File: config.mk
export PLATFORM = asap7
export DESIGN_NAME = uart_tx_flat
export DESIGN_NICKNAME = d
export VERILOG_FILES = /design/src/rtl/uart_pkg.sv /design/src/rtl/uart_tx_if.sv /design/src/rtl/uart_baud_counter.sv /design/src/rtl/uart_tx.sv /design/src/flat_wrapper.sv
export SDC_FILE = /design/constraint.sdc
export NUM_CORES = 1
export LEC_CHECK = 0
export ABC_AREA = 1
export BUFFER_PORTS_ARGS = -buffer_cell BUFx2_ASAP7_75t_R
export CELL_PAD_IN_SITES_DETAIL_PLACEMENT = 1
export CELL_PAD_IN_SITES_GLOBAL_PLACEMENT = 1
export CORE_ASPECT_RATIO = 0.75
export CORE_MARGIN = 1
export CORE_UTILIZATION = 41
export CORNER = TC
export CTS_CLUSTER_DIAMETER = 30
export CTS_CLUSTER_SIZE = 10
export DETAILED_ROUTE_END_ITERATION = 8
export HOLD_SLACK_MARGIN = 3.0
export MAX_ROUTING_LAYER = M5
export PLACE_DENSITY = 0.85
export SETUP_SLACK_MARGIN = 10.0
export SKIP_LAST_GASP = 1
export SLEW_MARGIN = 15
export SYNTH_ARGS = -nofsm -noshare
export SYNTH_HDL_FRONTEND = slang
export SYNTH_SLANG_ARGS = --single-unit
export TNS_END_PERCENT = 100
File: constraint.sdc
# times in ps, capacitances in fF
create_clock -name CLK -period 300 [get_ports CLK]
set_input_delay 90 -clock CLK [delete_from_list [all_inputs] [get_ports CLK]]
set_output_delay 90 -clock CLK [all_outputs]
set_load 10 [all_outputs]
File: src/rtl/uart_pkg.sv
// Shared UART definitions: frame-state encoding, parity modes and a frame-length helper.
// Imported by the transmitter today and intended for a matching receiver later.
package uart_pkg;

   typedef enum logic [2:0] {
      ST_IDLE  = 3'd0,
      ST_START = 3'd1,
      ST_DATA  = 3'd2,
      ST_PAR   = 3'd3,
      ST_STOP  = 3'd4
   } uart_state_e;

   localparam int PAR_NONE = 0;
   localparam int PAR_ODD  = 1;
   localparam int PAR_EVEN = 2;

   // Clock cycles occupied by one complete frame on the serial line.
   function automatic int frame_cycles(input int clk_div, input int data_bits,
                                       input int parity, input int stop_bits);
      return clk_div * (1 + data_bits + ((parity != PAR_NONE) ? 1 : 0) + stop_bits);
   endfunction

endpackage

File: src/rtl/uart_tx_if.sv
// FIFO_SYNC-style read port: the FIFO presents a word with REQ, the consumer takes it with ACK.
interface uart_tx_if #(
   parameter int DATA_BITS = 8
);
   logic [DATA_BITS-1:0] DATA_IN;
   logic                 REQ_IN;
   logic                 ACK_OUT;

   modport master (output DATA_IN, output REQ_IN, input ACK_OUT);
   modport slave  (input DATA_IN, input REQ_IN, output ACK_OUT);
endinterface

File: src/rtl/uart_baud_counter.sv
// Bit-period timer: reloads at the start of every serial bit and flags the bit's final cycle.
module uart_baud_counter #(
   parameter int CLK_DIV = 16
) (
   input  logic CLK,
   input  logic RESET_IN,
   input  logic load_i,
   input  logic enable_i,
   output logic bit_end_o
);

   localparam int CW = (CLK_DIV > 1) ? $clog2(CLK_DIV) : 1;

   logic [CW-1:0] cnt_q;
   logic [CW-1:0] cnt_d;

   always_comb begin
      cnt_d = cnt_q;
      if (load_i) begin
         cnt_d = CW'(CLK_DIV - 1);
      end else if (enable_i && (cnt_q != '0)) begin
         cnt_d = cnt_q - CW'(1);
      end
   end

   always_ff @(posedge CLK or posedge RESET_IN) begin
      if (RESET_IN) begin
         cnt_q <= '0;
      end else begin
         cnt_q <= cnt_d;
      end
   end

   assign bit_end_o = (cnt_q == '0);

endmodule

File: src/rtl/uart_tx.sv
// UART transmitter draining a FIFO read port: start bit, LSB-first data, optional parity, stop bits.
// A word waiting at the end of the last stop bit is taken immediately, giving gap-free frames.
module uart_tx
   import uart_pkg::*;
#(
   parameter int CLK_DIV   = 16,
   parameter int DATA_BITS = 8,
   parameter int PARITY    = PAR_NONE,
   parameter int STOP_BITS = 1
) (
   input  logic       CLK,
   input  logic       RESET_IN,
   uart_tx_if.slave   fifo_rd,
   output logic       TXD_OUT,
   output logic       BUSY_OUT
);

   if (CLK_DIV < 2 || DATA_BITS < 5 || DATA_BITS > 9 ||
       (STOP_BITS != 1 && STOP_BITS != 2) || PARITY < 0 || PARITY > 2) begin : g_param_check
      $error("uart_tx: illegal parameter set");
   end

   localparam int BCW = $clog2(DATA_BITS);

   uart_state_e          state_q, state_d;
   logic [DATA_BITS-1:0] shreg_q, shreg_d;
   logic [BCW-1:0]       bitcnt_q, bitcnt_d;
   logic                 par_q, par_d;
   logic                 txd_q, txd_d;
   logic                 ack;
   logic                 load;
   logic                 bit_end;

   uart_baud_counter #(.CLK_DIV(CLK_DIV)) u_baud (
      .CLK       (CLK),
      .RESET_IN  (RESET_IN),
      .load_i    (load),
      .enable_i  (state_q != ST_IDLE),
      .bit_end_o (bit_end)
   );

   always_comb begin
      state_d  = state_q;
      shreg_d  = shreg_q;
      bitcnt_d = bitcnt_q;
      par_d    = par_q;
      ack      = 1'b0;
      load     = 1'b0;
      txd_d    = 1'b1;

      unique case (state_q)
         ST_IDLE: begin
            if (fifo_rd.REQ_IN) begin
               ack     = 1'b1;
               shreg_d = fifo_rd.DATA_IN;
               par_d   = 1'b0;
               state_d = ST_START;
               load    = 1'b1;
            end
         end
         ST_START: begin
            if (bit_end) begin
               state_d  = ST_DATA;
               bitcnt_d = '0;
               load     = 1'b1;
            end
         end
         ST_DATA: begin
            if (bit_end) begin
               par_d   = par_q ^ shreg_q[0];
               shreg_d = shreg_q >> 1;
               load    = 1'b1;
               if (bitcnt_q == BCW'(DATA_BITS - 1)) begin
                  state_d  = (PARITY != PAR_NONE) ? ST_PAR : ST_STOP;
                  bitcnt_d = '0;
               end else begin
                  bitcnt_d = bitcnt_q + BCW'(1);
               end
            end
         end
         ST_PAR: begin
            if (bit_end) begin
               state_d  = ST_STOP;
               bitcnt_d = '0;
               load     = 1'b1;
            end
         end
         ST_STOP: begin
            if (bit_end) begin
               if (bitcnt_q == BCW'(STOP_BITS - 1)) begin
                  // Chain straight into the next frame when a word is already waiting.
                  if (fifo_rd.REQ_IN) begin
                     ack     = 1'b1;
                     shreg_d = fifo_rd.DATA_IN;
                     par_d   = 1'b0;
                     state_d = ST_START;
                     load    = 1'b1;
                  end else begin
                     state_d = ST_IDLE;
                  end
               end else begin
                  bitcnt_d = bitcnt_q + BCW'(1);
                  load     = 1'b1;
               end
            end
         end
         default: state_d = ST_IDLE;
      endcase

      // The line level is registered, so it is derived from the state being entered.
      unique case (state_d)
         ST_START: txd_d = 1'b0;
         ST_DATA:  txd_d = shreg_d[0];
         ST_PAR:   txd_d = (PARITY == PAR_EVEN) ? par_d : ~par_d;
         default:  txd_d = 1'b1;
      endcase
   end

   always_ff @(posedge CLK or posedge RESET_IN) begin
      if (RESET_IN) begin
         state_q  <= ST_IDLE;
         shreg_q  <= '0;
         bitcnt_q <= '0;
         par_q    <= 1'b0;
         txd_q    <= 1'b1;
      end else begin
         state_q  <= state_d;
         shreg_q  <= shreg_d;
         bitcnt_q <= bitcnt_d;
         par_q    <= par_d;
         txd_q    <= txd_d;
      end
   end

   assign fifo_rd.ACK_OUT = ack & ~RESET_IN;
   assign TXD_OUT         = txd_q;
   assign BUSY_OUT        = (state_q != ST_IDLE);

endmodule

File: src/flat_wrapper.sv
// flat-port wrapper written by rule: the top's interface ports become plain ports
module uart_tx_flat import uart_pkg::*;
#(
   parameter int CLK_DIV   = 16,
   parameter int DATA_BITS = 8,
   parameter int PARITY    = PAR_NONE,
   parameter int STOP_BITS = 1
)
  (CLK, RESET_IN, TXD_OUT, BUSY_OUT, fifo_rd_DATA_IN, fifo_rd_REQ_IN, fifo_rd_ACK_OUT);
  uart_tx_if #(.DATA_BITS(DATA_BITS)) fifo_rd_i ();
  input  logic CLK;
  input  logic RESET_IN;
  output logic TXD_OUT;
  output logic BUSY_OUT;
  input wire logic [$bits(fifo_rd_i.DATA_IN)-1:0] fifo_rd_DATA_IN;
  input wire logic [$bits(fifo_rd_i.REQ_IN)-1:0] fifo_rd_REQ_IN;
  output wire logic [$bits(fifo_rd_i.ACK_OUT)-1:0] fifo_rd_ACK_OUT;
  assign fifo_rd_i.DATA_IN = fifo_rd_DATA_IN;
  assign fifo_rd_i.REQ_IN = fifo_rd_REQ_IN;
  assign fifo_rd_ACK_OUT = fifo_rd_i.ACK_OUT;
  uart_tx #(.CLK_DIV(CLK_DIV), .DATA_BITS(DATA_BITS), .PARITY(PARITY), .STOP_BITS(STOP_BITS)) u_core (.CLK(CLK), .RESET_IN(RESET_IN), .fifo_rd(fifo_rd_i), .TXD_OUT(TXD_OUT), .BUSY_OUT(BUSY_OUT));
endmodule
==> flow_summary.yaml, run 1 <==
floorplan:
  area_enclosed_by_the_die_boundary_um2: 75.9
  placementRows: 21
  core_area_um2: 43.5
  num_io_pins: 14
  die-width_um: 9.73
  floorplan.die.height_um: 7.80
  initial_utilization_pct: 42.3
sta:
  layout_setup_ws_ps: -50.2
  tightest_slew_ps: 66.7
  max_freq_mhz: 2860
  clock_skew_ps: 4.30
  timing.final.crit_share_pct: 117
  worst_slew_margin_rel_pct: 79.2
  final_number_of_max_transition_violations: 0
  rsz0062_at_grt: "true"
  setup_viol: 2
  finalHoldViolCount: 0
  fin_worst_hold_slack_ps: 54.0
  fin_crit_ps: 350
pwr:
  p_leak_nw: 26.5
  vdd_drop_max_mv: 1.47
  pwr_density_cell_mw_per_mm2: 4080
synthesis:
  yosys_warnings: 1
  netlist_area_um2: 18.4
  yosys_register_bits: 20
  number_of_standard_cells_after_synthesis: 134
  netlist.top_cell.by_area: "DFFASRHQNx1_ASAP7_75t_R"
  synth_top_area_share_pct: 41.2
  synthAdderAreaFrac_pct: 0
  synth_area_per_cell_um2: 0.137
  number_of_distinct_library_cells_after_synthesis: 22
  simple_logic_cell_fraction_of_the_synthesized_area_pct: 30.5
  complex_gate_fraction_of_the_synthesized_area_pct: 21.9
  combinational_family_with_the_most_area_after_synthesis: "simple AND/OR/NAND/NOR gates"
  synth-seq-area-share_pct: 41.2
  synth_top_cells_by_area: "DFFASRHQNx1_ASAP7_75t_R, NOR2x1_ASAP7_75t_R, OAI21x1_ASAP7_75t_R"
  synth_xor_xnor_area_share_pct: 0
min_path:
  min-delay-start: "fifo_rd_DATA_IN[3]"
  min_path_cells: 3
  whs_endpoint: "u_core.shreg_q[3]$_DFFE_PP0P_"
  class_of_the_tightest_hold_or_removal_check: "primary input to flop"
worst_setup_path:
  critical_path_class: "flop to primary output"
  worst_r2r_endpoint: "u_core.u_baud.cnt_q[2]$_DFFE_PP0P_"
  r2r_setup_slack_ps: 13
  crit_arrival_ps: 260
  crit_required_ps: 210
  timing.rr.start: "u_core.state_q[0]$_DFF_PP0_"
  critical_path.endpoint_type: "primary output"
  path_max_fanout: 2
  rr_worst_depth: 10
  crit_path_start_kind: "flop"
final_layout:
  drive_above_1_share_pct: 38.2
  finalCoreUtilization_pct: 57.5
  finalNetCount: 212
  diodes: 0
  synthToLayoutAreaGrowth_pct: 36.0
place:
  buffer_ports.inserted: 13
  pre_cts_slack_ps: -13.2
  post-dp-hpwl_um: 301
  gp_congestion: 0.550
route:
  drc_marker_count_from_the_first_detailed_route_iteration: 19
  detail_route.drc_violations: 0
  drt_first_pass_iters: 3
  detailroute.wirelength.m4_um: 20
  drt-vias-per-instance: 6.00
  via_count: 1447
  ant_nets: 0
  m3_wirelength_um: 247
  routed_m2_length_um: 164
  wirelength_um: 440
  routedWlPerCell_um: 1.83
cts:
  tritoncts.num_buffers: 3
  tritoncts: "built"
  clk_path_buf_depth: 2
  cts.root.buffer_cell: "BUFx2_ASAP7_75t_R"
  cts_max_level: 1
  clock-sinks: 20
  clk_pin_slew_worst_paths_ps: 35
  clk_latency_ps: 48
  cts_hold_buffers: 0
grt:
  grt_pass1_wl_um: 687
  grt_util_all_layers_pct: 9.56
  grt_max_degree: 21
  number_of_global_route_vias_before_repair: 1462
  globalRouteOverflowTotal: 0
flow_run:
  max_cap_violations: 0
status:
  violations: "setup timing"
  run_status: "finished, violations left"
-- logic make-up after synthesis --
family	after synthesis
AOI/OAI and AO/OA	34
other	1
buffers and inverters	24
DFF	20
and+or+nand+nor	55
-- worst max path at each step --
stage / start / end / slack (ps)
floorplan: u_core.state_q[0]$_DFF_PP0_ / fifo_rd_ACK_OUT / -24
finish: u_core.state_q[0]$_DFF_PP0_ / fifo_rd_ACK_OUT / -50
global placement: u_core.state_q[2]$_DFF_PP0_ / fifo_rd_ACK_OUT / -5
CTS: u_core.state_q[2]$_DFF_PP0_ / fifo_rd_ACK_OUT / -47
global route: u_core.state_q[2]$_DFF_PP0_ / fifo_rd_ACK_OUT / -59
detailed placement: u_core.state_q[2]$_DFF_PP0_ / fifo_rd_ACK_OUT / -13
-- placed cells by master (no fill, tap or decap) --
master / count
OR2x2_ASAP7_75t_R: 3
BUFx6f_ASAP7_75t_R: 3
AO21x2_ASAP7_75t_R: 2
DFFASRHQNx1_ASAP7_75t_R: 20
NOR2x1_ASAP7_75t_R: 13
NOR2x2_ASAP7_75t_R: 9
AOI21x1_ASAP7_75t_R: 7
INVx2_ASAP7_75t_R: 3
NAND2x2_ASAP7_75t_R: 4
OAI22x1_ASAP7_75t_R: 1
AO21x1_ASAP7_75t_R: 4
OA21x2_ASAP7_75t_R: 2
BUFx3_ASAP7_75t_R: 27
TIEHIx1_ASAP7_75t_R: 20
NAND2x1_ASAP7_75t_R: 9
AND2x4_ASAP7_75t_R: 1
AO221x1_ASAP7_75t_R: 1
INVx1_ASAP7_75t_R: 19
NAND3x1_ASAP7_75t_R: 2
OR3x1_ASAP7_75t_R: 6
AND3x1_ASAP7_75t_R: 4
BUFx2_ASAP7_75t_R: 14
AOI22x1_ASAP7_75t_R: 6
INVx4_ASAP7_75t_R: 2
OAI21x1_ASAP7_75t_R: 11
AND2x2_ASAP7_75t_R: 4
BUFx12f_ASAP7_75t_R: 2
-- metrics by stage --
stage / setup TNS [ps] / area (um^2) / std cells / total power, W
floorplan: -24.1 / 19.3 / 153 / 0.0000652
global placement: -4.64 / 23.1 / 227 / 0.0000690
detailed placement: -13.2 / 23.1 / 227 / 0.0000691
CTS: -79.5 / 24.3 / 236 / 0.000102
global route: -102 / 25.0 / 241 / 0.000105
finish: -86.6 / 25.0 / 241 / 0.000102
-- layer usage --
| metal | part of all wire (%) | vias to the layer above | track usage [%] |
|---|---|---|---|
| M6 | 0 | 0 | - |
| M7 | 0 | - | - |
| M1 | - | 542 | - |
| M3 | 56 | 54 | 17.6 |
| M5 | 2.0 | 0 | 1.82 |
| M4 | 4.5 | 11 | 2.31 |
| M2 | 37 | 840 | 13.6 |
-- power by group --
part           switching, W  internal, W    total, W
clock             0.0000244    0.0000105   0.0000349
combinational    0.00000539   0.00000236  0.00000778
sequential                0    0.0000594   0.0000594
-- final cells by class --
class,count,area (um^2)
inverters,24,1.18
fillers,318,18.5
multi-input cells,89,9.80
repair buffers,43,4.13
flip-flops and latches,20,7.58
clock buffers,3,0.219
well taps,42,1.22
tie cells,20,0.875
-- what timing repair did --
action | CTS | global route
resized for setup | 12 | 5
setup buffers | 6 | 6
pin swaps | 2 | 4
setup endpoints to repair | 2 | 6
-- state kept, by name (all words and copies together), names as in the netlist --
signal               cells
u_core.state_q           3
u_core.u_baud.cnt_q      4
u_core.TXD_OUT           1
u_core.shreg_q           8
u_core.bitcnt_q          3
u_core.par_q             1
-- worst max-delay path: stages, from the launching register on --
cell	delay, ps
DFFASRHQNx1_ASAP7_75t_R	73
BUFx3_ASAP7_75t_R	29
NAND2x2_ASAP7_75t_R	16
NOR2x2_ASAP7_75t_R	13
AOI21x1_ASAP7_75t_R	23
NOR2x2_ASAP7_75t_R	16
AND2x4_ASAP7_75t_R	22
BUFx12f_ASAP7_75t_R	19
-- synthesized netlist by cell type --
library cell,number
OA21x2_ASAP7_75t_R,2
OAI21x1_ASAP7_75t_R,11
NAND2x2_ASAP7_75t_R,4
AO21x1_ASAP7_75t_R,4
AND2x2_ASAP7_75t_R,5
INVx1_ASAP7_75t_R,20
INVx4_ASAP7_75t_R,1
DFFASRHQNx1_ASAP7_75t_R,20
NAND3x1_ASAP7_75t_R,2
AND3x1_ASAP7_75t_R,4
OR3x1_ASAP7_75t_R,6
AO221x1_ASAP7_75t_R,1
OR2x2_ASAP7_75t_R,3
AOI21x1_ASAP7_75t_R,7
AOI22x1_ASAP7_75t_R,6
NOR2x2_ASAP7_75t_R,7
OAI22x1_ASAP7_75t_R,1
INVx2_ASAP7_75t_R,3
NOR2x1_ASAP7_75t_R,15
AO21x2_ASAP7_75t_R,2
NAND2x1_ASAP7_75t_R,9
TIEHIx1_ASAP7_75t_R,1
Note: power is estimated with default switching activity, not from simulation.
==> inputs of run 2 (changes only) <==
--- a/config.mk
+++ b/config.mk
@@ -9,7 +9,6 @@
 export BUFFER_PORTS_ARGS = -buffer_cell BUFx2_ASAP7_75t_R
 export CELL_PAD_IN_SITES_DETAIL_PLACEMENT = 1
 export CELL_PAD_IN_SITES_GLOBAL_PLACEMENT = 1
-export CORE_ASPECT_RATIO = 0.75
 export CORE_MARGIN = 1
 export CORE_UTILIZATION = 41
 export CORNER = TC
==> run 2 against run 1 <==
The run still ends with setup timing unresolved. First-iteration DRC count up 58%. Routed wire length up 5.9%. Register-to-register slack worse by 15 ps. Global-route usage up 0.76 points. Worst setup slack worse by 3.6 ps. Critical endpoint unchanged. Largest power group unchanged. Highest routed layer unchanged.
==> flow_summary.yaml, run 2 (synthesis results as in run 1) <==
status:
  run_status: "finished, violations left"
  violations: "setup timing"
final_layout:
  diodes: 0
  drive_above_1_share_pct: 38.3
  max_reg_flops: 8
  most-common-layout-cells: "BUFx3_ASAP7_75t_R, DFFASRHQNx1_ASAP7_75t_R, TIEHIx1_ASAP7_75t_R"
  layout.cells.most_common: "BUFx3_ASAP7_75t_R"
  area_of_all_placed_cells_without_fillers_um2: 25.2
  largest-register: "u_core.shreg_q"
  finalNetCount: 214
  synthToLayoutAreaGrowth_pct: 37.0
  top_regs: "u_core.shreg_q: 8 flops, u_core.u_baud.cnt_q: 4 flops"
  fill_cells: 321
floorplan:
  floorplan.die.height_um: 8.70
  placementRows: 24
  die-width_um: 8.70
  area_enclosed_by_the_die_boundary_um2: 75.6
  num_io_pins: 14
  initial_utilization_pct: 42.7
  core_area_um2: 43.0
route:
  drt_first_pass_iters: 3
  drt-vias-per-instance: 5.88
  via_count: 1463
  ant_nets: 0
  wirelength_um: 466
  drc_marker_count_from_the_first_detailed_route_iteration: 30
  detail_route.drc_violations: 0
  routedWlPerCell_um: 1.87
worst_setup_path:
  critical_path_class: "flop to primary output"
  cp_slowest_stage_delay_ps: 77
  crit_arrival_ps: 264
  timing.critical_path.cells: "BUFx6f > NAND2x2 > NOR2x2 > AOI21x1 > NOR2x2 > AND2x4 > BUFx6f"
  crit_required_ps: 210
  crit_path_start_kind: "flop"
  critical_path.endpoint_type: "primary output"
  path_max_fanout: 2
  worstSetupStartpoint: "u_core.state_q[0]$_DFF_PP0_"
  timing.rr.start: "u_core.state_q[0]$_DFF_PP0_"
  critical_path.slowest_cell: "DFFASRHQNx1_ASAP7_75t_R"
sta:
  max_freq_mhz: 2830
  rsz0062_at_grt: "true"
  final_number_of_max_transition_violations: 0
  finalHoldViolCount: 0
  fin_worst_hold_slack_ps: 54.8
  tightest_slew_ps: 62.6
  fin_crit_ps: 354
  clock_skew_ps: 4.14
  worst_slew_margin_rel_pct: 80.4
  layout_setup_ws_ps: -53.8
  setup_viol: 3
  timing.final.crit_share_pct: 118
cts:
  tritoncts: "built"
  cts.root.buffer_cell: "BUFx2_ASAP7_75t_R"
  clk_pin_slew_worst_paths_ps: 35
  clock-sinks: 20
  tritoncts.num_buffers: 3
  clk_path_buf_depth: 2
  cts_max_level: 1
  clk_latency_ps: 47
place:
  post-dp-hpwl_um: 314
  gp_congestion: 0.537
  placed_area_um2: 23.4
  buffer_ports.inserted: 13
pwr:
  vdd_drop_max_mv: 1.16
  totalPowerFinal_w: 0.000102
  p_leak_nw: 26.4
  pwr_density_cell_mw_per_mm2: 4060
flow_run:
  max_cap_violations: 0
min_path:
  class_of_the_tightest_hold_or_removal_check: "primary input to flop"
  min-delay-start: "fifo_rd_DATA_IN[6]"
grt:
  number_of_global_route_vias_before_repair: 1551
  grt_pass1_wl_um: 745
  grt_max_degree: 21
  grt_util_all_layers_pct: 10.3
  globalRouteOverflowTotal: 0
run 2: cell count changes in the layout (fill, tap and decap cells not counted), sizes merged:
| cell | delta |
|---|---|
| BUF | +2 |
run 2: critical path: cells and delay by family, from the launching register on:
family                 cells  cell delay [ps]
flip-flops                 1               77
AND/OR/NAND/NOR            4               64
buffers and inverters      2               49
AO/OA/AOI/OAI              1               23
run 2: repair_timing:
action | in CTS | in global routing
hold buffers | 0 | 0
endpoints found under the setup margin | 2 | 15
setup buffers | 8 | 6
pin swaps | 1 | 8
resized for setup | 11 | 4
run 2: area by class of cell:
cell class	count	area [um^2]	area share, %
clock buffers	3	0.219	0.869
inverters	24	1.18	4.69
multi-input cells	89	9.74	38.7
flip-flops and latches	20	7.58	30.1
well taps	48	1.40	5.56
tie cells	20	0.875	3.47
repair buffers	45	4.18	16.6
run 2: where the power goes:
part	total, W	internal (W)	switching, W
Clock	0.0000350	0.0000105	0.0000245
Combinational	0.00000784	0.00000236	0.00000546
Sequential	0.0000594	0.0000594	0
run 2: through the flow:
step	TNS (ps)	utilization [%]	std cells	setup WS (ps)
final	-92.0	58.5	249	-53.8
after global routing	-116	58.5	249	-62.3
after floorplan	-24.1	-	153	-24.1
after detailed placement	-15.2	54.3	234	-15.2
after CTS	-82.5	57.4	245	-47.8
after global placement	-5.01	54.3	234	-5.01
run 2: final timing paths:
kind	endpoint	slack, ps	cells after the start
min reg2reg	u_core.shreg_q[6]$_DFFE_PP0P_	56	1
max reg2reg	u_core.shreg_q[7]$_DFFE_PP0P_	-1	11
max in group asynchronous	u_core.TXD_OUT$_DFF_PP1_	186	3
min	u_core.shreg_q[6]$_DFFE_PP0P_	55	3
max	fifo_rd_ACK_OUT	-54	7
min in group asynchronous	u_core.shreg_q[5]$_DFFE_PP0P_	71	3
run 2: routing by layer:
metal  GRT usage (%)  vias to the layer above  wire length (um)
M2              14.2                      806               140
M6                 -                        0                 0
M4              1.57                       14                37
M5              3.39                        0                18
M1                 -                      546                 -
M7                 -                        -                 0
M3              18.8                       97               270
